<file path="src/rtl/intr_gpio_gen.sv">
// intr_gpio_gen: multi-channel programmable interrupt/GPIO pulse-train generator.
// Each channel runs an IDLE -> WAIT -> PULSE state machine configured through a
// valid/ready load port. All timing is counted in clk cycles.
// Optional feature macro: INTR_GPIO_GEN_ACK_EN adds level-mode pulses that stay
// active until an ack input is sampled high (ports ack, cfg_level).
module intr_gpio_gen #(
  parameter int CHANNELS  = 4,
  parameter int CNT_WIDTH = 20,
  parameter int CHAN_W    = 2
) (
  input  logic                 clk,
  input  logic                 resetn,
  input  logic                 cfg_valid,
  output logic                 cfg_ready,
  input  logic [CHAN_W-1:0]    cfg_chan,
  input  logic [CNT_WIDTH-1:0] cfg_idle,
  input  logic [CNT_WIDTH-1:0] cfg_width,
  input  logic [CNT_WIDTH-1:0] cfg_count,
  input  logic                 cfg_pol,
  input  logic [CHANNELS-1:0]  stop,
  output logic [CHANNELS-1:0]  gpio,
  output logic [CHANNELS-1:0]  busy,
  output logic [CHANNELS-1:0]  done
`ifdef INTR_GPIO_GEN_ACK_EN
  ,
  input  logic [CHANNELS-1:0]  ack,
  input  logic                 cfg_level
`endif
);

  typedef enum logic [1:0] {
    S_IDLE  = 2'd0,
    S_WAIT  = 2'd1,
    S_PULSE = 2'd2
  } state_t;

  localparam logic [CNT_WIDTH-1:0] CNT_ONE = CNT_WIDTH'(1);

  logic [CHANNELS-1:0] w_is_idle;
  logic                w_ready;
  logic                w_accept;

  // Ready reflects only the addressed channel; an out-of-range index never
  // matches, and a same-cycle stop on the target channel blocks the accept.
  always_comb begin
    w_ready = 1'b0;
    for (int i = 0; i < CHANNELS; i++) begin
      if (cfg_chan == CHAN_W'(i)) begin
        w_ready = w_is_idle[i] && !stop[i];
      end
    end
  end

  assign cfg_ready = w_ready;
  assign w_accept  = cfg_valid && w_ready;

  for (genvar gi = 0; gi < CHANNELS; gi++) begin : g_chan
    state_t               r_state, w_state_next;
    logic [CNT_WIDTH-1:0] r_cnt, w_cnt_next;
    logic [CNT_WIDTH-1:0] r_rem, w_rem_next;
    logic [CNT_WIDTH-1:0] r_idle, w_idle_next;
    logic [CNT_WIDTH-1:0] r_width, w_width_next;
    logic                 r_pol, w_pol_next;
    logic                 r_gpio, w_gpio_next;
    logic                 r_done, w_done_next;
    logic                 w_fire;
    logic                 w_pulse_end;
`ifdef INTR_GPIO_GEN_ACK_EN
    logic                 r_level, w_level_next;

    // Level-mode pulses end on ack; width-timed pulses end when cnt runs out.
    assign w_pulse_end = r_level ? ack[gi] : (r_cnt == '0);
`else
    assign w_pulse_end = (r_cnt == '0);
`endif

    assign w_fire = w_accept && (cfg_chan == CHAN_W'(gi));

    // Channel state register; gpio drops to 0 asynchronously on reset.
    always_ff @(posedge clk or negedge resetn) begin
      if (!resetn) begin
        r_state <= S_IDLE;
        r_cnt   <= '0;
        r_rem   <= '0;
        r_idle  <= '0;
        r_width <= '0;
        r_pol   <= 1'b1;
        r_gpio  <= 1'b0;
        r_done  <= 1'b0;
`ifdef INTR_GPIO_GEN_ACK_EN
        r_level <= 1'b0;
`endif
      end else begin
        r_state <= w_state_next;
        r_cnt   <= w_cnt_next;
        r_rem   <= w_rem_next;
        r_idle  <= w_idle_next;
        r_width <= w_width_next;
        r_pol   <= w_pol_next;
        r_gpio  <= w_gpio_next;
        r_done  <= w_done_next;
`ifdef INTR_GPIO_GEN_ACK_EN
        r_level <= w_level_next;
`endif
      end
    end

    // Next-state logic: stop wins, then config accept, then the normal
    // WAIT/PULSE sequencing. Counters only decrement while non-zero.
    always_comb begin
      w_state_next = r_state;
      w_cnt_next   = r_cnt;
      w_rem_next   = r_rem;
      w_idle_next  = r_idle;
      w_width_next = r_width;
      w_pol_next   = r_pol;
      w_gpio_next  = r_gpio;
      w_done_next  = 1'b0;
`ifdef INTR_GPIO_GEN_ACK_EN
      w_level_next = r_level;
`endif
      if (stop[gi]) begin
        w_state_next = S_IDLE;
        w_gpio_next  = ~r_pol;
      end else if (w_fire) begin
        w_idle_next  = cfg_idle;
        w_width_next = cfg_width;
        w_pol_next   = cfg_pol;
        w_cnt_next   = cfg_idle;
        w_rem_next   = cfg_count;
        w_gpio_next  = ~cfg_pol;
        w_state_next = S_WAIT;
`ifdef INTR_GPIO_GEN_ACK_EN
        w_level_next = cfg_level;
`endif
      end else begin
        case (r_state)
          S_WAIT: begin
            if (r_cnt != '0) begin
              w_cnt_next = r_cnt - CNT_ONE;
            end else begin
              // A zero width still produces a one-cycle pulse.
              w_cnt_next   = (r_width == '0) ? '0 : (r_width - CNT_ONE);
              w_gpio_next  = r_pol;
              w_state_next = S_PULSE;
            end
          end
          S_PULSE: begin
            if (w_pulse_end) begin
              w_gpio_next = ~r_pol;
              if (r_rem == CNT_ONE) begin
                w_state_next = S_IDLE;
                w_done_next  = 1'b1;
              end else begin
                // rem == 0 means an endless train; it is never decremented.
                w_state_next = S_WAIT;
                w_cnt_next   = r_idle;
                if (r_rem != '0) begin
                  w_rem_next = r_rem - CNT_ONE;
                end
              end
            end else if (r_cnt != '0) begin
              w_cnt_next = r_cnt - CNT_ONE;
            end
          end
          default: begin
          end
        endcase
      end
    end

    assign gpio[gi]      = r_gpio;
    assign busy[gi]      = (r_state != S_IDLE);
    assign done[gi]      = r_done;
    assign w_is_idle[gi] = (r_state == S_IDLE);
  end

endmodule

</file>
<file path="config.mk">
export PLATFORM = asap7
export DESIGN_NAME = intr_gpio_gen
export DESIGN_NICKNAME = d
export VERILOG_FILES = /design/src/rtl/intr_gpio_gen.sv
export SDC_FILE = /design/constraint.sdc
export NUM_CORES = 1
export LEC_CHECK = 0
export BUFFER_PORTS_ARGS = -buffer_cell BUFx2_ASAP7_75t_R
export CAP_MARGIN = 5
export CORE_ASPECT_RATIO = 1.4
export CORE_MARGIN = 1
export CORE_UTILIZATION = 40
export CORNER = BC
export DETAILED_ROUTE_END_ITERATION = 8
export PLACE_DENSITY_LB_ADDON = 0.05
export RECOVER_POWER = 100
export SLEW_MARGIN = 30
export SYNTH_ARGS = -nofsm -noshare
export SYNTH_HDL_FRONTEND = slang
export SYNTH_SLANG_ARGS = --single-unit
export TNS_END_PERCENT = 30
</file>
<file path="constraint.sdc">
# times in ps, capacitances in fF
create_clock -name clk -period 290 [get_ports clk]
set_clock_uncertainty 10 [all_clocks]
set_input_delay 58 -clock clk [delete_from_list [all_inputs] [get_ports clk]]
set_output_delay 58 -clock clk [all_outputs]
set_load 2 [all_outputs]
</file>
### After elaboration in Yosys (flattened, before gate mapping)

Cells that the tools add are included.

| storage, ports and cells | value |
|---|---|
| bits in latches | 0 |
| bits of input ports | 70 |
| memories kept | 0 |
| bits in writable memories | 0 |
| flip-flop bits (word level) | 340 |
| output and inout port bits | 13 |
| logic and storage cells | 278 |
| ROM bits | 0 |

| operators by class | value |
|---|---|
| shift-type cells | 0 |
| eq/ne operators | 35 |
| bitwise logic cells | 9 |
| $lt $le $gt $ge | 0 |
| $mul | 0 |
| add/sub/neg operators | 12 |
| muxes and demuxes | 116 |
| divide/modulo/power cells | 0 |
| reductions and logical operators | 74 |

Operators with widths:

| kind | number |
|---|---|
| two-way mux 20 bit | 44 |
| subtractor 20 x 1 -> 20 bit (second input constant) | 12 |
| zero test 20 bit | 8 |
| one-hot mux 20 bit (2 select lines) | 4 |
| nonzero test 20 bit | 8 |
| equality test 20 x 1 -> 1 bit (second input constant) | 4 |
| inequality test 4 bit (second input constant) | 16 |
| two-way mux 1 bit | 44 |
| two-way mux 2 bit | 16 |
| nonzero test 2 bit | 16 |
| AND reduction 5 bit | 4 |
| one-hot mux 2 bit (2 select lines) | 4 |
| AND reduction 4 bit | 4 |
| nonzero test 4 bit | 4 |
| equality test 2 bit (second input constant) | 6 |
| AND reduction 3 bit | 4 |
| nonzero test 3 bit | 4 |
| equality test 2 x 1 -> 1 bit (second input constant) | 5 |
| zero test 2 bit | 5 |
| logical AND 1 bit | 9 |
| inverter 1 bit | 9 |
| inequality test 2 bit (second input constant) | 4 |
| one-hot mux 1 bit (2 select lines) | 4 |
| AND reduction 2 bit | 4 |
| zero test 1 bit | 4 |

### Depth between registers and ports, before layout

Gate-level depths: netlist of run 1.

| depth | value |
|---|---|
| depth after elaboration | 10 |
| depth in mapped cells | 11 |
| mapped depth without buffers | 7 |

### Worst setup path after synthesis of run 1

Ideal clock, no wire load.

| path | value |
|---|---|
| kind | input to register |
| from | input stop[2] |
| to | register g_chan[3].r_cnt[8] |
| library setup time | 14.6 ps |
| stages on the path | 10 |
| required time | 265.4 ps |
| buffers on the path | 3 |
| arrival | 266.5 ps |
| setup slack | -1.2 ps |
| cell sequence | BUFx2 > INVx1 > AND5x1 > NOR2x1 > OR4x1 > BUFx3 > AO22x2 > BUFx3 > NAND2x1 > OA21x2 |

| on the way | value |
|---|---|
| cells in the longest elaborated chain, start to end | 8 |
| elaborated cells between the ends (all ways) | 11 |
| classes of those cells | 2 x eq/ne; 3 x mux; 6 x reduce/logical |

RTL lines:

| item | line | RTL |
|---|---|---|
| start: declaration | 20 | `input logic [CHANNELS-1:0] stop,` |
| zero test 1 bit (*) | 49 | `w_ready = w_is_idle[i] && !stop[i];` |
| logical AND 1 bit (*) | 49 |  |
| two-way mux 1 bit (*) (2 in series) | 48 | `if (cfg_chan == CHAN_W'(i)) begin` |
| logical AND 1 bit (*) | 55 | `assign w_accept = cfg_valid && w_ready;` |
| logical AND 1 bit (*) | 77 | `assign w_fire = w_accept && (cfg_chan == CHAN_W'(gi));` |
| inequality test 4 bit (no line) or nonzero test 3 bit (tied branches) | -- |  |
| AND reduction 4 bit (no line) | -- |  |
| end signal: assignment | 95 | `r_cnt <= w_cnt_next;` |
| end: declaration | 59 | `logic [CNT_WIDTH-1:0] r_cnt, w_cnt_next;` |

Every way passes the cells marked *; elsewhere a longest branch is shown, timed or not.
A chain may end at the register's enable or synchronous reset.

### Worst setup path after layout of run 1

| path | value |
|---|---|
| from | register g_chan[1].r_cnt[2] |
| to | register g_chan[1].r_rem[12] |

| on the way | value |
|---|---|
| cells in the longest elaborated chain, start to end | 3 |

RTL lines:

| item | line | RTL |
|---|---|---|
| start: declaration | 59 |  |
| start signal: assignment | 95 |  |
| zero test 20 bit | 74 | `assign w_pulse_end = (r_cnt == '0);` |
| nonzero test 2 bit (no line) | -- |  |
| AND reduction 5 bit (no line) | -- |  |
| end signal: assignment | 96 | `r_rem <= w_rem_next;` |
| end: declaration | 60 | `logic [CNT_WIDTH-1:0] r_rem, w_rem_next;` |

Every way passes these cells.

==> results of run 1 <==
## final timing paths
kind / endpoint / slack (ps) / cells after the start
hold / removal: g_chan[0].r_idle[15] / 4 / 2
setup / recovery: g_chan[1].r_rem[12] / 4 / 9
setup reg to reg: g_chan[1].r_rem[12] / 4 / 9
hold reg to reg: g_chan[0].r_idle[11] / 28 / 1
min in group asynchronous: g_chan[3].r_rem[2] / 22 / 3
max in group asynchronous: g_chan[0].r_idle[12] / 111 / 4
## sequential cells by signal (all words and copies together), names as in the netlist
| register | cells |
|---|---|
| g_chan.r_cnt | 80 |
| g_chan.r_done | 4 |
| g_chan.r_gpio | 4 |
| g_chan.r_idle | 80 |
| g_chan.r_pol | 4 |
| g_chan.r_rem | 80 |
| g_chan.r_state | 8 |
| g_chan.r_width | 80 |
## where the power goes
group | internal, mW | switching (mW)
Combinational | 0.984 | 0.764
Clock | 0.758 | 0.674
Sequential | 2.02 | 0.426
Total | 3.76 | 1.86
## logic make-up (layout without fill, tap and decap cells)
logic type                after synthesis  count (layout)  synth area share [%]
other                                   1             340                0.0138
and+or+nand+nor                       704             704                  21.1
DFF                                   340             340                  40.7
xor gates and xnor gates               88              88                  4.45
AOI/OAI and AO/OA                     795             795                  27.5
buffers and inverters                 325             509                  6.30
## layout make-up
class	count	area share [%]
flip-flops and latches	340	35.6
multi-input cells	1587	46.5
repair buffers	317	7.70
tie cells	340	4.11
inverters	157	1.90
clock inverters	5	0.121
well taps	246	1.98
clock buffers	30	2.15
## routing by layer
metal / vias to the layer above / GRT usage [%] / wire (um)
M1: 8768 / - / -
M2: 14346 / 26.8 / 3350
M3: 1259 / 26.3 / 4850
M4: 107 / 1.46 / 649
M5: 4 / 1.88 / 174
M6: 4 / 0 / 0
M7: - / 0 / 0
## synthesized netlist by cell type, types with 34 or more instances
master,number
INVx1,157
OR3x1,55
AO21x1,290
AND4x1,87
NAND2x1,91
AO32x1,45
NOR2x1,132
AOI21x1,72
OA211x2,60
DFFASRHQNx1,340
AND2x2,111
AND5x1,34
XNOR2x2,62
OA21x2,85
OAI21x1,111
AND3x1,135
BUFx2,142
## what timing repair did
| item | CTS | global route |
|---|---|---|
| pin swaps | 5 | 1 |
| resized for setup | 3 | 1 |
| setup endpoints to repair | 1 | 4 |
| gates cloned | 0 | 0 |
| setup buffers | 7 | 3 |
| endpoints found under the hold margin | 124 | 0 |
| hold buffers | 36 | 0 |
==> reports/results.ini, run 1 <==
[global_route]
grt_first_pass_wirelength_mm = 13.2
grt.overflow.total = 0
grt_pass1_vias = 21598
grt_max_degree = 48
track_usage_pct = 11.7

[worst_setup_path]
r2r_start = g_chan[1].r_cnt[2]
arrival_ps = 335
slowest_stage = DFFASRHQNx1
end_kind = register
critPathRequiredTime_ps = 339
critPathTopFamily = simple AND/OR/NAND/NOR gates
cp_cell_sequence = AND5x2 > AND4x1 > BUFx4f > NAND3x1 > BUFx3 > OA21x2 > NOR2x1 > BUFx6f > AO32x1
startpoint = g_chan[1].r_cnt[2]
cp_slowest_stage_delay_ps = 51
cp_num_buf_inv = 3
criticalPathCategory = reg -> reg
crit_fanout = 20
start_kind = register

[pwr]
ir_worst_vdd_v = 0.00633
p_leak_nw = 206
p_total_mw = 5.63
powerDensity_nw_per_um2 = 15500

[drt]
vias = 24488
via_per_inst = 8.10
drt_iter0_drc = 565
dr.pass1.iters = 4
routedWlPerCell_um = 2.99
drc_errors = 0
ant_nets = 0
wl_mm = 9.02

[hold_path]
hold_class = in -> reg
min_from = cfg_idle[15]

[floorplan]
start_util_pct = 40.2
ios = 83
die_x_um = 25.8
core-area_um2 = 789
rows = 123
die_h_um = 35.3
dieArea_um2 = 910

[placement]
dpl.cell_count = 2942
pre_cts_ws_ps = -1.92
port_buffers = 82
place_congestion = 0.590
hpwl_mm = 6.60
place_area_um2 = 351

[sta]
setup_viol = 0
hold_viol = 0
rsz0062_at_grt = true
fmax_ghz = 3.50
max_slew_margin_pct = 41.0
slew_violations = 0
fin_tns_setup_ps = 0
finalWorstPathRequiredPeriod_ps = 286
fin_hold_ws_ps = 3.91
worst_pin_slew_ps = 189
min_period_over_period_pct = 98.6
fin_ws_ps = 4.06

[final_layout]
final_area_um2 = 362
final_core_util_pct = 45.9
instances_no_fill = 3022
register_area_um2 = 129
antenna_cells = 0
final_cell_mix = DFFASRHQNx1, TIEHIx1, AO21x1
fill_cells = 4115
multi_input_area_um2 = 168
syn_to_final_growth_pct = 14.3
layout.nets = 2833
post_route_cells_drive_above_1_share_pct = 27.0

[cts]
root_buffer = BUFx8
worstSkewPairLatency_ps = 75
cts.sinks = 340
cts_tree = done
numCtsBuffers = 20
htreeDepth = 1
clkSlewWorstSetupHoldPaths_ps = 20
clockBufferDepth = 3

[logic_synthesis]
ys_warn_count = 1
ys_top_cells_by_area = DFFASRHQNx1, AO21x1, OAI21x1, AND3x1, NOR2x1
synthArstFlopShare_pct = 100
synthCells = 2253
synth_area_leader_cell = DFFASRHQNx1
synth_ff_type = DFFASRHQNx1
ys_types = 45
synth-seq-cells = 340
yosysTopAreaCellShare_pct = 40.7
syn_area_um2 = 317
yosysSeqAreaShare_pct = 40.7
syn_area_per_cell_um2 = 0.141

[run_status]
status = finished clean

[flow_run]
drv_cap = 0

(Power assumes the default switching activity.)
==> inputs of run 2 (changes only) <==
--- a/config.mk
+++ b/config.mk
@@ -7,9 +7,9 @@
 export LEC_CHECK = 0
 export BUFFER_PORTS_ARGS = -buffer_cell BUFx2_ASAP7_75t_R
 export CAP_MARGIN = 5
-export CORE_ASPECT_RATIO = 1.4
+export CORE_ASPECT_RATIO = 1.25
 export CORE_MARGIN = 1
-export CORE_UTILIZATION = 40
+export CORE_UTILIZATION = 30
 export CORNER = BC
 export DETAILED_ROUTE_END_ITERATION = 8
 export PLACE_DENSITY_LB_ADDON = 0.05
@@ -18,4 +18,3 @@
 export SYNTH_ARGS = -nofsm -noshare
 export SYNTH_HDL_FRONTEND = slang
 export SYNTH_SLANG_ARGS = --single-unit
-export TNS_END_PERCENT = 30
==> run 2 against run 1 <==
Count of clock-buffer cells in the layout fell by 1. Non-clock buffer count is 29 higher. First-iteration DRC count grew 18%. Design area rose by 1.1%. Sequential power about the same. Register-to-register slack worse by 4 ps. Critical endpoint is now g_chan[3].r_rem[12]. Largest power group unchanged.
==> reports/results.ini, run 2 (synthesis results as in run 1) <==
[run_status]
status = finished clean

[global_route]
gr-usage-m2_pct = 22.9
grt.overflow.total = 0
grt_max_degree = 59
grt_util_m4_pct = 1.28
track_usage_pct = 9.94
grt_pass1_vias = 21750
busiest_layer = M2
grt_first_pass_wirelength_mm = 14.4
use_m3_pct = 22.5

[cts]
htreeDepth = 1
numCtsBuffers = 21
worstSkewPairLatency_ps = 76
clockBufferDepth = 3
cts.sinks = 340
cts_tree = done
root_buffer = BUFx8
clkSlewWorstSetupHoldPaths_ps = 16

[sta]
fmax_ghz = 3.45
worst_pin_slew_ps = 242
min_period_over_period_pct = 99.8
max_slew_margin_pct = 24.4
finalWorstPathRequiredPeriod_ps = 289
fin_ws_ps = 0.516
rsz0062_at_grt = true
slew_violations = 0
hold_viol = 0
setup_viol = 0
fin_tns_setup_ps = 0

[floorplan]
ios = 83
dieArea_um2 = 1190
die_h_um = 38.3
core-area_um2 = 1050
start_util_pct = 30.2
die_x_um = 31.1
rows = 134

[hold_path]
hold_class = in -> reg
hold_depth = 3

[worst_setup_path]
r2r_slack_ps = 0.5
start_kind = register
arrival_ps = 345
r2r-end = g_chan[3].r_rem[12]
end_kind = register
crit_fanout = 6
criticalPathCategory = reg -> reg
crit_end = g_chan[3].r_rem[12]
critPathRequiredTime_ps = 345
reg2regPathDepth = 7
startpoint = g_chan[3].r_cnt[1]
r2r_start = g_chan[3].r_cnt[1]

[pwr]
p_leak_nw = 207
ir_worst_vdd_v = 0.00668
powerDensity_nw_per_um2 = 15500
p_total_mw = 5.66

[drt]
drc_errors = 0
dr.pass1.iters = 4
via_per_inst = 7.81
wl_mm = 10.1
vias = 24554
drt_iter0_drc = 669
routedWlPerCell_um = 3.21
ant_nets = 0

[final_layout]
syn_to_final_growth_pct = 15.6
instances_no_fill = 3142
multi_input_area_um2 = 168
final_area_um2 = 366
post_route_cells_drive_above_1_share_pct = 27.7
fill_cells = 5197
antenna_cells = 0
layout.nets = 2863
final_cell_mix = DFFASRHQNx1, TIEHIx1, AO21x1
register_area_um2 = 129

[placement]
pre_cts_ws_ps = -0.114
port_buffers = 82
place_area_um2 = 356
place_congestion = 0.565
dpl.cell_count = 3050
hpwl_mm = 7.35

[flow_run]
drv_cap = 0

[run 2: cell count changes in the layout (fill, tap and decap cells not counted), moves of 2 or more]
cell	delta
BUFx2	+43
INVx3	+2
BUFx3	-6
BUFx8	-4
BUFx4f	+2
BUFx6f	-9
[run 2: through the flow]
step | utilization (%) | hold slack [ps]
floorplan | - | 22.2
global placement | 33.9 | 27.4
detailed placement | 33.9 | 27.7
CTS | 35.0 | 0.0772
global route | 34.9 | 1.28
finish | 34.9 | 5.09
[run 2: final cells by class]
class	count	share of cell area (%)
Clock buffer	29	2.04
Clock inverter	7	0.155
Inverter	157	1.88
Multi-Input combinational cell	1587	45.9
Sequential cell	340	35.2
Tap cell	336	2.68
Tie cell	340	4.06
Timing Repair Buffer	346	8.11
[run 2: what timing repair did]
action                                  4_1_cts  5_1_grt
hold buffers                                 40        2
endpoints found under the hold margin       112        2
pin swaps                                     5        2
setup buffers                                 7        9
resized for setup                             4        5
endpoints found under the setup margin        1       32
[run 2: where the power goes]
part	switching, mW	internal (mW)
registers	0.414	2.02
logic	0.799	0.997
clock network	0.691	0.731
total	1.90	3.75
[run 2: how the worst min path moves through the flow]
| stage | startpoint | end | slack [ps] |
|---|---|---|---|
| 4_1_cts | cfg_count[5] | g_chan[3].r_rem[5] | 0.08 |
| 3_3_place_gp | g_chan[0].r_idle[6] | g_chan[0].r_idle[6] | 27 |
| 2_1_floorplan | resetn | g_chan[0].r_pol | 22 |
| 6_report | cfg_pol | g_chan[3].r_pol | 5 |
| 5_1_grt | cfg_idle[18] | g_chan[0].r_idle[18] | 1 |
| 3_5_place_dp | g_chan[0].r_idle[0] | g_chan[0].r_idle[0] | 28 |
[run 2: per-layer routing]
| layer | part of all wire [%] | wire (um) |
|---|---|---|
| M3 | 54 | 5440 |
| M7 | 0 | 0 |
| M5 | 1.3 | 136 |
| M6 | 0 | 0 |
| M2 | 39 | 3980 |
| M4 | 5.3 | 533 |
[run 2: worst max-delay path, stage by stage (launching register included)]
cell and delay, ps:
DFFASRHQNx1 54, AND5x2 33, AND5x1 50, NAND2x2 9
AO21x1 31, OA21x2 30, OR5x1 32, OA211x2 27
==> inputs of run 3 (changes only) <==
--- a/config.mk
+++ b/config.mk
@@ -8,11 +8,11 @@
 export BUFFER_PORTS_ARGS = -buffer_cell BUFx2_ASAP7_75t_R
 export CAP_MARGIN = 5
 export CORE_ASPECT_RATIO = 1.25
-export CORE_MARGIN = 1
+export CORE_MARGIN = 0.5
 export CORE_UTILIZATION = 30
 export CORNER = BC
 export DETAILED_ROUTE_END_ITERATION = 8
-export PLACE_DENSITY_LB_ADDON = 0.05
+export PLACE_DENSITY_LB_ADDON = 0.15
 export RECOVER_POWER = 100
 export SLEW_MARGIN = 30
 export SYNTH_ARGS = -nofsm -noshare
==> run 3 against run 2 <==
The flow now finishes with violations (negative setup slack). Die area fell by 5.7%. Power barely moved. Combinational power fell by 4%. Maximum frequency fell by 1.0%. Sequential share of layout area rose by 0.15 points. Routed wire length fell by 5.6%. Via count rose by 0.97%. Worst hold slack improved by 0.37 ps. Global-route usage barely moved.
==> reports/results.ini, run 3 (synthesis results as in run 1) <==
[worst_setup_path]
criticalPathCategory = reg -> reg
slowest_stage = DFFASRHQNx1
end_kind = register
arrival_ps = 339
cp_slowest_stage_delay_ps = 51
cp_cell_sequence = AND5x2 > AND4x1 > BUFx2 > NAND3x1 > BUFx4f > OA21x2 > NOR2x1 > BUFx6f > AO32x1
crit_fanout = 20
critPathTopFamily = simple AND/OR/NAND/NOR gates
critPathRequiredTime_ps = 337
reg2regPathDepth = 9
start_kind = register
cp_num_buf_inv = 3
cp.depth = 9

[final_layout]
instances_no_fill = 3125
fill_cells = 5101
post_route_cells_drive_above_1_share_pct = 27.2
final_cell_mix = DFFASRHQNx1, TIEHIx1, AO21x1
final_core_util_pct = 34.8
final_area_um2 = 365
syn_to_final_growth_pct = 15.1
antenna_cells = 0
layout.nets = 2845

[floorplan]
dieArea_um2 = 1120
core-area_um2 = 1050
start_util_pct = 30.2
ios = 83
rows = 134
die_h_um = 37.3
die_x_um = 30.1

[drt]
wl_mm = 9.52
routedWlPerCell_um = 3.05
vias = 24791
via_per_inst = 7.93
drt_iter0_drc = 637
ant_nets = 0
dr.pass1.iters = 4
drc_errors = 0

[pwr]
p_total_mw = 5.65
powerDensity_nw_per_um2 = 15500
p_leak_nw = 204
ir_worst_vdd_v = 0.00554

[sta]
max_slew_margin_pct = 26.8
min_period_over_period_pct = 101
slew_violations = 0
finalWorstPathRequiredPeriod_ps = 293
hold_viol = 0
setup_viol = 4
rsz0062_at_grt = true
worst_pin_slew_ps = 234
fmax_ghz = 3.42
fin_ws_ps = -2.51

[global_route]
grt_first_pass_wirelength_mm = 13.7
grt.overflow.total = 0
grt_max_degree = 61
grt_pass1_vias = 21899
track_usage_pct = 9.98

[placement]
port_buffers = 82
place_congestion = 0.558
dpl.cell_count = 3040
hpwl_mm = 6.83
place_area_um2 = 355

[cts]
clkSlewWorstSetupHoldPaths_ps = 13
cts_tree = done
clockBufferDepth = 3
worstSkewPairLatency_ps = 73
cts.sinks = 340
root_buffer = BUFx8
numCtsBuffers = 21
htreeDepth = 1

[flow_run]
drv_cap = 0

[hold_path]
hold_class = in -> reg
hold_depth = 2

[run_status]
violations = negative setup slack
status = finished, violations left

-- run 3: worst paths after layout --
kind / to / from / slack, ps
max reg2reg: g_chan[1].r_rem[7] / g_chan[1].r_cnt[1] / -3
min: g_chan[3].r_idle[1] / cfg_idle[1] / 5
max in group asynchronous: g_chan[0].r_pol / resetn / 132
min in group asynchronous: g_chan[1].r_cnt[13] / resetn / 18
max: g_chan[1].r_rem[7] / g_chan[1].r_cnt[1] / -3
min reg2reg: g_chan[0].r_idle[0] / g_chan[0].r_idle[0] / 28
-- run 3: final cells by class --
class,instances,area (um2),share of cell area [%]
inverters,157,6.87,1.88
flip-flops and latches,340,129,35.3
clock inverters,7,1.01,0.276
clock buffers,30,7.95,2.18
well taps,336,9.80,2.69
repair buffers,327,27.4,7.51
tie cells,340,14.9,4.08
multi-input cells,1588,168,46.0
-- run 3: layer usage --
metal	track usage (%)	wire [um]
M4	1.70	647
M3	22.2	5100
M2	23.1	3640
M5	1.19	129
M6	0	0
M7	0	0
-- run 3: repair_timing --
item                       4_1_cts  5_1_grt
setup buffers                    6        5
gates cloned                     0        1
pin swaps                        4        4
hold buffers                    37        0
setup endpoints to repair        1       20
resized for setup                3        5
hold endpoints to repair       113        0
-- run 3: stage by stage --
step | TNS [ps] | hold WS [ps] | worst slack [ps]
2_1_floorplan | 0 | 22.2 | 1.20
3_3_place_gp | -1.68 | 27.4 | -1.32
3_5_place_dp | -18.7 | 27.6 | -4.77
4_1_cts | -5.33 | 0.177 | -5.33
5_1_grt | -108 | 2.19 | -5.91
6_report | -7.31 | 5.46 | -2.51
-- run 3: report_power, final --
part           internal [mW]  leakage (nW)  switching, mW
registers               2.02          39.9          0.427
clock network          0.781          8.25          0.691
logic                  0.972           156          0.759
